$ cat src/rtl/alu_pkg.sv
// Shared definitions for the pipelined ALU: opcode encodings
// and the pipeline depth limit.
package alu_pkg;

    typedef enum logic [2:0] {
        OP_ADD  = 3'b000,
        OP_SUB  = 3'b001,
        OP_AND  = 3'b010,
        OP_OR   = 3'b011,
        OP_XOR  = 3'b100,
        OP_SLL  = 3'b101,
        OP_SRL  = 3'b110,
        OP_SLTU = 3'b111
    } op_e;

    localparam int STAGES_MAX = 4;

endpackage

$ cat src/rtl/alu_pipe_slice.sv
// One pipeline slice: a valid bit plus the packed {Y,C,Z,V} result,
// loaded whenever the enclosing pipeline grants it a load.
module alu_pipe_slice
    import alu_pkg::*;
#(
    parameter int WIDTH = 8
) (
    input  logic             clk,
    input  logic             rst,
    input  logic             ld_i,
    input  logic             vld_i,
    input  logic [WIDTH+2:0] dat_i,
    output logic             vld_o,
    output logic [WIDTH+2:0] dat_o
);

    logic             vld_q, vld_d;
    logic [WIDTH+2:0] dat_q, dat_d;

    // Data only moves with a real result so an empty slice keeps
    // its last value instead of tracking idle operands.
    always_comb begin
        vld_d = vld_q;
        dat_d = dat_q;
        if (ld_i) begin
            vld_d = vld_i;
            if (vld_i) begin
                dat_d = dat_i;
            end
        end
    end

    always_ff @(posedge clk) begin
        if (rst) begin
            vld_q <= 1'b0;
            dat_q <= '0;
        end else begin
            vld_q <= vld_d;
            dat_q <= dat_d;
        end
    end

    assign vld_o = vld_q;
    assign dat_o = dat_q;

endmodule

$ cat src/rtl/alu_pipe.sv
// Pipelined ALU with valid/ready on both sides; the result is
// computed at capture and carried through STAGES slices.
module alu_pipe
    import alu_pkg::*;
#(
    parameter int WIDTH  = 8,
    parameter int STAGES = 2
) (
    input  logic             clk,
    input  logic             rst,
    input  logic             in_valid,
    output logic             in_ready,
    input  logic [WIDTH-1:0] A,
    input  logic [WIDTH-1:0] B,
    input  logic [2:0]       OP,
    output logic             out_valid,
    input  logic             out_ready,
    output logic [WIDTH-1:0] Y,
    output logic             C,
    output logic             Z,
    output logic             V
);

    localparam int DW  = WIDTH + 3;
    localparam int SHW = $clog2(WIDTH);

    logic [WIDTH:0]   sum;
    logic [WIDTH:0]   dif;
    logic [SHW-1:0]   sh;
    logic [WIDTH-1:0] y;
    logic             c;
    logic             v;
    logic [DW-1:0]    alu_res;

    always_comb begin
        sum = {1'b0, A} + {1'b0, B};
        dif = {1'b0, A} - {1'b0, B};
        sh  = B[SHW-1:0];
        y   = '0;
        c   = 1'b0;
        v   = 1'b0;
        unique case (op_e'(OP))
            OP_ADD: begin
                y = sum[WIDTH-1:0];
                c = sum[WIDTH];
                v = (A[WIDTH-1] == B[WIDTH-1]) &&
                    (y[WIDTH-1] != A[WIDTH-1]);
            end
            OP_SUB: begin
                y = dif[WIDTH-1:0];
                c = dif[WIDTH];
                v = (A[WIDTH-1] != B[WIDTH-1]) &&
                    (y[WIDTH-1] != A[WIDTH-1]);
            end
            OP_AND:  y = A & B;
            OP_OR:   y = A | B;
            OP_XOR:  y = A ^ B;
            OP_SLL:  y = A << sh;
            OP_SRL:  y = A >> sh;
            OP_SLTU: y = {{(WIDTH-1){1'b0}}, dif[WIDTH]};
            default: y = '0;
        endcase
        alu_res = {y, c, (y == '0), v};
    end

    logic          vq [STAGES];
    logic [DW-1:0] dq [STAGES];
    logic          ld [STAGES];
    logic          acc;

    // Slice k may load if any slice from k to the output is empty
    // or the sink pops; built from registered valids only.
    always_comb begin
        acc = out_ready;
        for (int k = 0; k < STAGES; k++) begin
            ld[k] = 1'b0;
        end
        for (int k = STAGES - 1; k >= 0; k--) begin
            acc   = acc | ~vq[k];
            ld[k] = acc & ~rst;
        end
    end

    for (genvar k = 0; k < STAGES; k++) begin : g_sl
        logic          vi;
        logic [DW-1:0] di;
        if (k == 0) begin : g_head
            assign vi = in_valid;
            assign di = alu_res;
        end else begin : g_body
            assign vi = vq[k-1];
            assign di = dq[k-1];
        end
        alu_pipe_slice #(
            .WIDTH (WIDTH)
        ) u_slice (
            .clk   (clk),
            .rst   (rst),
            .ld_i  (ld[k]),
            .vld_i (vi),
            .dat_i (di),
            .vld_o (vq[k]),
            .dat_o (dq[k])
        );
    end

    assign in_ready     = ld[0];
    assign out_valid    = vq[STAGES-1];
    assign {Y, C, Z, V} = dq[STAGES-1];

endmodule

$ cat config.mk
export PLATFORM = ihp-sg13g2
export DESIGN_NAME = alu_pipe
export DESIGN_NICKNAME = d
export VERILOG_FILES = /design/src/rtl/alu_pkg.sv /design/src/rtl/alu_pipe_slice.sv /design/src/rtl/alu_pipe.sv
export SDC_FILE = /design/constraint.sdc
export NUM_CORES = 1
export LEC_CHECK = 0
export ABC_AREA = 1
export ABC_CLOCK_PERIOD_IN_PS = 1880
export BUFFER_PORTS_ARGS = -buffer_cell sg13g2_buf_2
export CORE_UTILIZATION = 58
export DETAILED_ROUTE_END_ITERATION = 10
export PLACE_DENSITY = 0.88
export SLEW_MARGIN = 15
export SYNTH_ARGS = -nofsm -noshare
export SYNTH_HDL_FRONTEND = slang
export SYNTH_SLANG_ARGS = --single-unit
$ cat constraint.sdc
create_clock -name clk -period 1.88 [get_ports clk]
set_clock_uncertainty 0.2 [all_clocks]
set_input_delay 0.188 -clock clk [delete_from_list [all_inputs] [get_ports clk]]
set_output_delay 0.188 -clock clk [all_outputs]
set_load 0.1 [all_outputs]
### Word-level counts from Yosys, hierarchy flattened

Cells that the tools add are included.

| word-level totals | value |
|---|---|
| bits of input ports | 23 |
| output and inout bits | 13 |
| register bits after elaboration | 24 |
| logic and storage cells | 38 |

| operators by class | value |
|---|---|
| equal/unequal tests | 11 |
| reductions and logical operators | 6 |
| $add $sub $neg | 2 |
| multiplexer cells | 3 |
| shift-type cells | 2 |
| bitwise operators | 10 |

Operators with widths:

| operator | count |
|---|---|
| 8-bit case mux with 8 select lines | 1 |
| 3-bit == test, second input constant | 4 |
| 8-bit by 8-bit adder with 9-bit output | 1 |
| 8-bit by 8-bit subtractor with 9-bit output | 1 |
| 8-bit bitwise AND | 1 |
| 8-bit zero test | 1 |
| 8-bit bitwise OR | 1 |
| 8-bit by 3-bit left shift with 8-bit output | 1 |
| 8-bit by 3-bit >> shifter with 8-bit output | 1 |
| 8-bit bitwise XOR | 1 |
| 3-bit by 2-bit == test with 1-bit output, second input constant | 2 |
| 1-bit case mux with 2 select lines | 2 |
| 2-bit AND reduction | 2 |
| 3-bit by 1-bit == test with 1-bit output, second input constant | 1 |
| 3-bit zero test | 1 |
| 1-bit inequality test | 3 |
| 1-bit inverter | 3 |
| 1-bit bitwise AND | 2 |
| 1-bit logical AND | 2 |
| 1-bit bitwise OR | 2 |
| 1-bit == test | 1 |

### Logic depth before layout (Yosys ltp)

Gate-level depths: netlist of run 1.

| logic depth | value |
|---|---|
| word-level depth | 5 |
| gate-level depth with buffers | 18 |
| gate-level depth less buffers | 18 |

### Cells and area by module

From an unflattened synthesis of run 1, not the netlist that was laid out.

| unflattened totals | value |
|---|---|
| cells, all modules | 454 |
| area, all modules | 4871.5 um^2 |

By module, submodules not included:

| module | times used | cells each | area each (um^2) | seq. area each (um^2) |
|---|---|---|---|---|
| alu_pipe_slice | 2 | 87 | 1282.8 | 587.9 |
| alu_pipe | 1 | 280 | 2305.9 | 0.0 |

### Worst setup path before layout of run 1

No wires, ideal clock.

| path | value |
|---|---|
| path type | reg-to-reg |
| start | register g_sl[1].u_slice.vld_q |
| end | register g_sl[0].u_slice.dat_q[1] |
| library setup time | 121 ps |
| path buffers | 0 |
| arrival time | 1839 ps |
| stages on the path, launching flop included | 17 |
| slack | -280 ps |
| data required time | 1559 ps |
| clock period less this slack | 2160 ps |
| cells stage by stage | dfrbpq_1 nand2_1 inv_1 nand2_1 nand2_1 inv_1 nand2_1 nor3_1 nand3_1 nor2_1 nand4_1 nand2b_1 nor2_1 nand2_1 nor2_2 nand2_2 a21oi_2 |

| on the way | value |
|---|---|
| cells in the longest elaborated chain, start to end | 5 |

Ends and longest elaborated chain:

| item | line | source |
|---|---|---|
| start: declaration | alu_pipe_slice.sv:17 | `logic vld_q, vld_d;` |
| start signal: assignment | alu_pipe_slice.sv:38 | `vld_q <= vld_d;` |
| 1-bit inverter | alu_pipe.sv:79 | `acc = acc \| ~vq[k];` |
| 1-bit bitwise OR (2 in series) | alu_pipe.sv:79 |  |
| 1-bit bitwise AND | alu_pipe.sv:80 | `ld[k] = acc & ~rst;` |
| via in_ready | alu_pipe.sv:12 | `output logic in_ready,` |
| 2-bit AND reduction (no line) | n/a |  |
| end signal: assignment | alu_pipe_slice.sv:39 | `dat_q <= dat_d;` |
| end: declaration | alu_pipe_slice.sv:18 | `logic [WIDTH+2:0] dat_q, dat_d;` |

The timed path passes the listed nets, and every way through them passes these cells.
A chain may end at the register's enable or synchronous reset.

### Worst setup path after layout of run 1

| path | value |
|---|---|
| start | input port B[0] |
| end | register g_sl[0].u_slice.dat_q[1] |

| on the way | value |
|---|---|
| cells in the longest elaborated chain, start to end | 3 |
| elaborated cells between the ends (all ways) | 9 |
| those cells by class | add/sub: 2; shift: 2; mux: 1; bitwise: 3; reduce/logical: 1 |

Ends and longest elaborated chain:

| item | line | source |
|---|---|---|
| start: declaration | alu_pipe.sv:14 | `input logic [WIDTH-1:0] B,` |
| 8-bit by 8-bit subtractor with 9-bit output, or another cell as far along | alu_pipe.sv:37 | `dif = {1'b0, A} - {1'b0, B};` |
| 8-bit case mux with 8 select lines * | alu_pipe.sv:42 | `unique case (op_e'(OP))` |
| 8-bit zero test * | alu_pipe.sv:63 | `alu_res = {y, c, (y == '0), v};` |

Every way passes the cells marked *; elsewhere a longest branch is shown, timed or not.

==> results of run 1 <==
[kinds of logic (layout without fill, tap and decap cells)]
| family | Yosys count | after routing | share of synthesized area [%] |
|---|---|---|---|
| AOI/OAI and AO/OA | 85 | 85 | 20.0 |
| xor gates and xnor gates | 5 | 5 | 1.77 |
| buffers and inverters | 77 | 141 | 11.4 |
| DFF | 24 | 24 | 28.7 |
| muxes | 1 | 1 | 0.443 |
| other | 1 | 24 | 0.177 |
| and+or+nand+nor | 184 | 184 | 37.5 |
[worst max-delay path: stages]
cell      delay (ns)
buf_2           0.09
inv_2           0.08
buf_2           0.12
nand2_1         0.06
o21ai_1         0.08
o21ai_1         0.17
o21ai_1         0.11
nor4_1          0.13
nand3_1         0.11
inv_1           0.06
nand2b_1        0.06
nor2_1          0.06
nand2_1         0.07
nor2_2          0.07
nand2_2         0.06
a21oi_2         0.06
[sequential cells by signal, indices dropped and copies added (netlist names)]
signal,flops
g_sl.u_slice.vld_o,2
g_sl.u_slice.dat_o,22
[layout make-up]
class	instances	area, um^2
multi-input cells	275	2460
fillers	349	1790
flip-flops and latches	24	1180
repair buffers	66	562
inverters	67	372
tie cells	24	174
clock buffers	8	94.3
[per-layer routing]
metal,vias to the layer above,wire (um)
Metal5,-,17
Metal4,2,462
Metal3,96,3900
Metal2,1171,4440
Metal1,1392,-
[placed cells by master, fill, tap and decap left out, types with 2 or more instances in the layout]
master    instances
xnor2_1           5
inv_2             4
inv_1            63
nand2_2          16
nor2b_1           3
a221oi_1          3
o21ai_1          24
dfrbpq_1         23
a21oi_2           2
nand3_1          31
buf_4             5
nand4_1           4
tiehi            24
nand2_1          67
a21oi_1          46
buf_2            37
buf_1            30
nand3b_1          3
a22oi_1           9
nor3_1            9
nor2_2            2
nand2b_1          6
nor2_1           36
nor4_1            3
[power groups by stage]
stage / combinational (mW) / sequential [mW] / clock, mW
finish: 0.347 / 0.747 / 0.223
global route: 0.384 / 0.749 / 0.247
CTS: 0.341 / 0.747 / 0.229
detailed placement: 0.337 / 0.755 / 0
global placement: 0.332 / 0.754 / 0
floorplan: 0.186 / 0.811 / 0
[worst min-delay path by stage]
stage                                             endpoint  slack, ns                              startpoint
floorplan            g_sl[0].u_slice.dat_o[1]$_SDFFE_PP0P_       0.04                                     rst
global placement     g_sl[1].u_slice.dat_o[2]$_SDFFE_PP0P_       0.07   g_sl[0].u_slice.dat_o[2]$_SDFFE_PP0P_
detailed placement  g_sl[1].u_slice.dat_o[10]$_SDFFE_PP0P_       0.08  g_sl[0].u_slice.dat_o[10]$_SDFFE_PP0P_
CTS                     g_sl[1].u_slice.vld_o$_SDFFE_PP0P_      0.009                               out_ready
global route            g_sl[1].u_slice.vld_o$_SDFFE_PP0P_       0.03                               out_ready
finish                  g_sl[1].u_slice.vld_o$_SDFFE_PP0P_       0.01                               out_ready
[timing repair]
| item | 4_1_cts | 5_1_grt |
|---|---|---|
| setup buffers | 0 | 1 |
| setup endpoints to repair | 0 | 1 |
| endpoints found under the hold margin | 4 | 0 |
| hold buffers | 2 | 0 |
| gates resized for setup | 0 | 4 |
==> flow_metrics.py, run 1 <==
metrics = {
    "status": {
        "status": "finished clean",
    },
    "worst_setup_path": {
        "critPathCapture": "g_sl[0].u_slice.dat_o[1]$_SDFFE_PP0P_",
        "critical_path.startpoint": "B[0]",
        "worstPathRequired_ns": 1.75,
        "r2r_slack_ns": 0.27,
        "worst_setup_path_end_kind": "flop",
        "crit_arrival_ns": 1.56,
        "cp_max_fo": 8,
        "worstSetupPathType": "primary input to flop",
        "r2r-end": "g_sl[0].u_slice.dat_o[1]$_SDFFE_PP0P_",
        "r2r-start": "g_sl[1].u_slice.vld_o$_SDFFE_PP0P_",
        "reg2reg_depth": 16,
        "start_kind": "primary input",
    },
    "synthesis": {
        "yosysSeqAreaShare_pct": 28.7,
        "yosysMostFrequentCell": "nand2_1",
        "yosys_register_bits": 24,
        "syn_inst": 377,
        "yosys-top-cells-count": "nand2_1, inv_1, a21oi_1",
        "netlist_area_um2": 4100,
        "yosysWarnings": 1,
        "synth_cell_types": 30,
        "synth_area_leader_cell": "dfrbpq_1",
        "syn_avg_cell_area_um2": 10.9,
        "synthTopCellsByArea": "dfrbpq_1, nand2_1, a21oi_1",
        "yosys.area.top_type_share_pct": 28.7,
        "synth_flop_cell": "dfrbpq_1",
    },
    "global_routing": {
        "grt_first_pass_wirelength_um": 15000,
        "grt_overflow": 0,
        "top_usage_layer": "Metal2",
        "grt_max_degree": 9,
        "antenna_found_initial": 0,
        "grt_use_total_pct": 8.96,
        "grt_pass1_vias": 2724,
        "grt_use_metal2_pct": 22.2,
        "grt_use_metal3_pct": 14.6,
        "metal4_usage_pct": 0,
    },
    "cts": {
        "cts_made_buffers": 5,
        "cts.sinks": 24,
        "cts_tree": "built",
        "worstSkewPairLatency_ns": 0.19,
        "clockBufferDepth": 2,
        "clockRootBuffer": "buf_4",
        "path_clk_slew_ns": 0.05,
        "htree_levels": 2,
    },
    "detailed_routing": {
        "wl_per_cell_um": 19.0,
        "drt_pre_antenna_iters": 4,
        "vias_per_cell": 5.73,
        "drcViolationCount": 0,
        "vias": 2661,
        "drt-initial-drc-count": 176,
        "ant_nets": 0,
        "totalWireLength_um": 8820,
    },
    "layout": {
        "diodes": 0,
        "instances_no_fill": 464,
        "final_util_pct": 73.0,
        "fin_nets": 486,
        "finalInstanceArea_um2": 4840,
        "area_delta_synth_final_pct": 18.1,
        "drive_above_1_share_pct": 14.9,
    },
    "floorplan": {
        "io_pins": 36,
        "die_x_um": 119,
        "start_util_pct": 61.8,
        "design.core.area_um2": 6630,
        "row_count": 21,
        "die-area_um2": 14200,
        "fp.dieH_um": 119,
        "taps": 0,
    },
    "power_and_ir_drop": {
        "finalPower_mw": 1.32,
        "p_switching_mw": 0.361,
        "leakagePower_nw": 133,
        "seq_power_share_pct": 56.7,
        "power_density_nw_per_um2": 272,
        "swShare_pct": 27.4,
        "p_comb_share_pct": 26.3,
        "p_int_mw": 0.957,
        "clockPowerShare_pct": 17.0,
        "peakVddDrop_mv": 3.35,
    },
    "sta": {
        "setup_violations": 0,
        "setup_tns_ns": 0,
        "worst_pin_slew_ns": 0.438,
        "drv_fanout": 0,
        "holdWs_ns": 0.0134,
        "hold_violations": 0,
        "fin_crit_ns": 1.69,
        "fmax_ghz": 0.591,
        "fin_crit_sh_pct": 90.1,
        "maxSlewViolCount": 0,
        "fin_ws_ns": 0.187,
        "rsz0062_at_grt": "no",
        "relSlewSlack_pct": 82.5,
    },
    "placement": {
        "pre_cts_slack_ns": 0.00736,
        "port_buffers": 35,
        "finalWeightedCongestion": 0.498,
        "place_area_um2": 4700,
        "dp_cells": 454,
        "post-dp-hpwl_um": 7360,
    },
    "hold_path": {
        "hold_path.class": "primary input to flop",
        "whs_path_depth": 4,
    },
    "flow_run": {
        "cap_viol_max_count": 0,
    },
}
No activity file was read; power rests on OpenSTA's default activity.
==> run 2: changes to the inputs <==
--- a/config.mk
+++ b/config.mk
@@ -6,7 +6,7 @@
 export NUM_CORES = 1
 export LEC_CHECK = 0
 export ABC_AREA = 1
-export ABC_CLOCK_PERIOD_IN_PS = 1880
+export ABC_CLOCK_PERIOD_IN_PS = 2100
 export BUFFER_PORTS_ARGS = -buffer_cell sg13g2_buf_2
 export CORE_UTILIZATION = 58
 export DETAILED_ROUTE_END_ITERATION = 10
==> constraint.sdc (replaced) <==
create_clock -name clk -period 2.1 [get_ports clk]
set_clock_uncertainty 0.2 [all_clocks]
set_input_delay 0.21 -clock clk [delete_from_list [all_inputs] [get_ports clk]]
set_output_delay 0.21 -clock clk [all_outputs]
set_load 0.1 [all_outputs]
==> run 2 against run 1 <==
Clock power shrank 20%. Critical path depth is the same. Global-route usage shrank 0.11 points. Combinational power shrank 12%. Worst hold slack gained 0.0092 ns. Clock-buffer cell count shrank 3. Setup slack lost 0.027 ns. Design area shrank 2.7%. Utilization shrank 1.9 points. First-iteration DRC count grew 11%. Critical path type unchanged. Highest routed layer is now Metal4.
==> flow_metrics.py, run 2 (same netlist as run 1, synthesis figures left out) <==
metrics = {
    "worst_setup_path": {
        "r2r_slack_ns": 0.45,
        "r2r-end": "g_sl[0].u_slice.dat_o[1]$_SDFFE_PP0P_",
        "crit_arrival_ns": 1.81,
        "reg2reg_depth": 16,
        "worstPathRequired_ns": 1.97,
        "start_kind": "primary input",
        "r2r-start": "g_sl[1].u_slice.vld_o$_SDFFE_PP0P_",
        "cp_max_fo": 8,
        "worstSetupPathType": "primary input to flop",
        "worst_setup_path_end_kind": "flop",
    },
    "power_and_ir_drop": {
        "p_comb_share_pct": 26.4,
        "p_switching_mw": 0.317,
        "clockPowerShare_pct": 15.6,
        "swShare_pct": 27.5,
        "seq_power_share_pct": 58.0,
        "leakagePower_nw": 132,
        "power_density_nw_per_um2": 245,
        "finalPower_mw": 1.15,
        "p_int_mw": 0.836,
        "peakVddDrop_mv": 2.63,
    },
    "global_routing": {
        "grt_max_degree": 9,
        "grt_overflow": 0,
        "grt_use_metal3_pct": 13.1,
        "grt_pass1_vias": 2536,
        "metal4_usage_pct": 0,
        "antenna_found_initial": 0,
        "grt_first_pass_wirelength_um": 14700,
        "grt_use_metal2_pct": 23.6,
        "grt_use_total_pct": 8.85,
        "top_usage_layer": "Metal2",
    },
    "detailed_routing": {
        "drt_pre_antenna_iters": 4,
        "totalWireLength_um": 8810,
        "wl_per_cell_um": 19.7,
        "vias_per_cell": 5.84,
        "drt-initial-drc-count": 195,
        "ant_nets": 0,
        "drcViolationCount": 0,
        "vias": 2617,
    },
    "layout": {
        "fin_nets": 473,
        "final_util_pct": 71.1,
        "drive_above_1_share_pct": 14.5,
        "layout_common_cells": "nand2_1, inv_1, a21oi_1",
        "layout_commonest_cell": "nand2_1",
        "area_delta_synth_final_pct": 15.0,
        "largest_reg_flops": 22,
        "n_fill_cell": 390,
        "diodes": 0,
    },
    "sta": {
        "relSlewSlack_pct": 81.7,
        "drv_fanout": 0,
        "fin_crit_sh_pct": 92.4,
        "fmax_ghz": 0.515,
        "fin_ws_ns": 0.160,
        "maxSlewViolCount": 0,
        "setup_tns_ns": 0,
        "worst_pin_slew_ns": 0.458,
        "rsz0062_at_grt": "no",
        "hold_violations": 0,
        "fin_crit_ns": 1.94,
        "setup_violations": 0,
        "holdWs_ns": 0.0226,
    },
    "floorplan": {
        "row_count": 21,
        "io_pins": 36,
        "fp.dieH_um": 119,
        "die-area_um2": 14200,
        "taps": 0,
        "die_x_um": 119,
        "start_util_pct": 61.8,
        "design.core.area_um2": 6630,
    },
    "hold_path": {
        "hold_start": "out_ready",
        "whs_endpoint": "g_sl[1].u_slice.vld_o$_SDFFE_PP0P_",
        "whs_path_depth": 4,
        "hold_path.class": "primary input to flop",
    },
    "cts": {
        "cts_made_buffers": 5,
        "worstSkewPairLatency_ns": 0.19,
        "htree_levels": 2,
        "clockRootBuffer": "buf_4",
        "cts.sinks": 24,
        "cts_tree": "built",
        "clockBufferDepth": 2,
        "path_clk_slew_ns": 0.04,
        "cts_setup_buffers": 0,
    },
    "placement": {
        "finalWeightedCongestion": 0.494,
        "pre_cts_slack_ns": 0.140,
        "post-dp-hpwl_um": 7350,
        "port_buffers": 35,
    },
    "status": {
        "status": "finished clean",
    },
    "flow_run": {
        "cap_viol_max_count": 0,
    },
}
-- run 2: layout make-up --
| type | count | area (um^2) | area share, % |
|---|---|---|---|
| clock buffer | 5 | 72.6 | 1.54 |
| inverter | 67 | 374 | 7.93 |
| multi-input combinational | 275 | 2450 | 52.0 |
| sequential | 24 | 1180 | 24.9 |
| tie | 24 | 174 | 3.70 |
| timing repair buffer | 53 | 466 | 9.89 |
-- run 2: routing by layer --
layer	vias up	wire, um
Metal2	1155	4760
Metal4	0	441
Metal5	-	0
Metal1	1367	-
Metal3	95	3610
-- run 2: how the worst max path moves through the flow --
stage                                                   from                                     to  cells past startpoint
after global placement                                  B[0]  g_sl[0].u_slice.dat_o[1]$_SDFFE_PP0P_                     18
final                                                    rst  g_sl[0].u_slice.dat_o[1]$_SDFFE_PP0P_                     16
after global routing                                     rst  g_sl[0].u_slice.dat_o[1]$_SDFFE_PP0P_                     16
after detailed placement                                B[0]  g_sl[0].u_slice.dat_o[1]$_SDFFE_PP0P_                     19
after CTS                                                rst  g_sl[0].u_slice.dat_o[1]$_SDFFE_PP0P_                     16
after floorplan           g_sl[1].u_slice.vld_o$_SDFFE_PP0P_  g_sl[0].u_slice.dat_o[1]$_SDFFE_PP0P_                     16
-- run 2: worst max-delay path, stage by stage --
cell and delay [ns]:
dlygate4sd3_1 0.36, buf_2 0.11, inv_2 0.09, nand2_1 0.08
inv_2 0.04, nand2_1 0.08, nor3_1 0.10, nand3_1 0.10
nor2_2 0.09, nand4_1 0.12, nand2b_1 0.11, nor2_1 0.06
nand2_1 0.08, nor2_2 0.07, nand2_2 0.05, a21oi_2 0.05
-- run 2: repair_timing --
action | 4_1_cts | 5_1_grt
resized for setup | 0 | 2
hold endpoints to repair | 4 | 0
setup endpoints to repair | 0 | 1
hold buffers | 2 | 0
-- run 2: power groups by stage --
| stage | Sequential [mW] | Combinational [mW] | Clock [mW] |
|---|---|---|---|
| floorplan | 0.726 | 0.167 | 0 |
| global placement | 0.675 | 0.290 | 0 |
| detailed placement | 0.676 | 0.297 | 0 |
| CTS | 0.669 | 0.301 | 0.185 |
| global route | 0.671 | 0.336 | 0.202 |
| finish | 0.669 | 0.305 | 0.179 |
-- run 2: through the flow --
step,cell area (um^2),std cells
floorplan,4270,400
global placement,4600,441
detailed placement,4600,441
CTS,4710,448
global route,4710,448
finish,4710,448
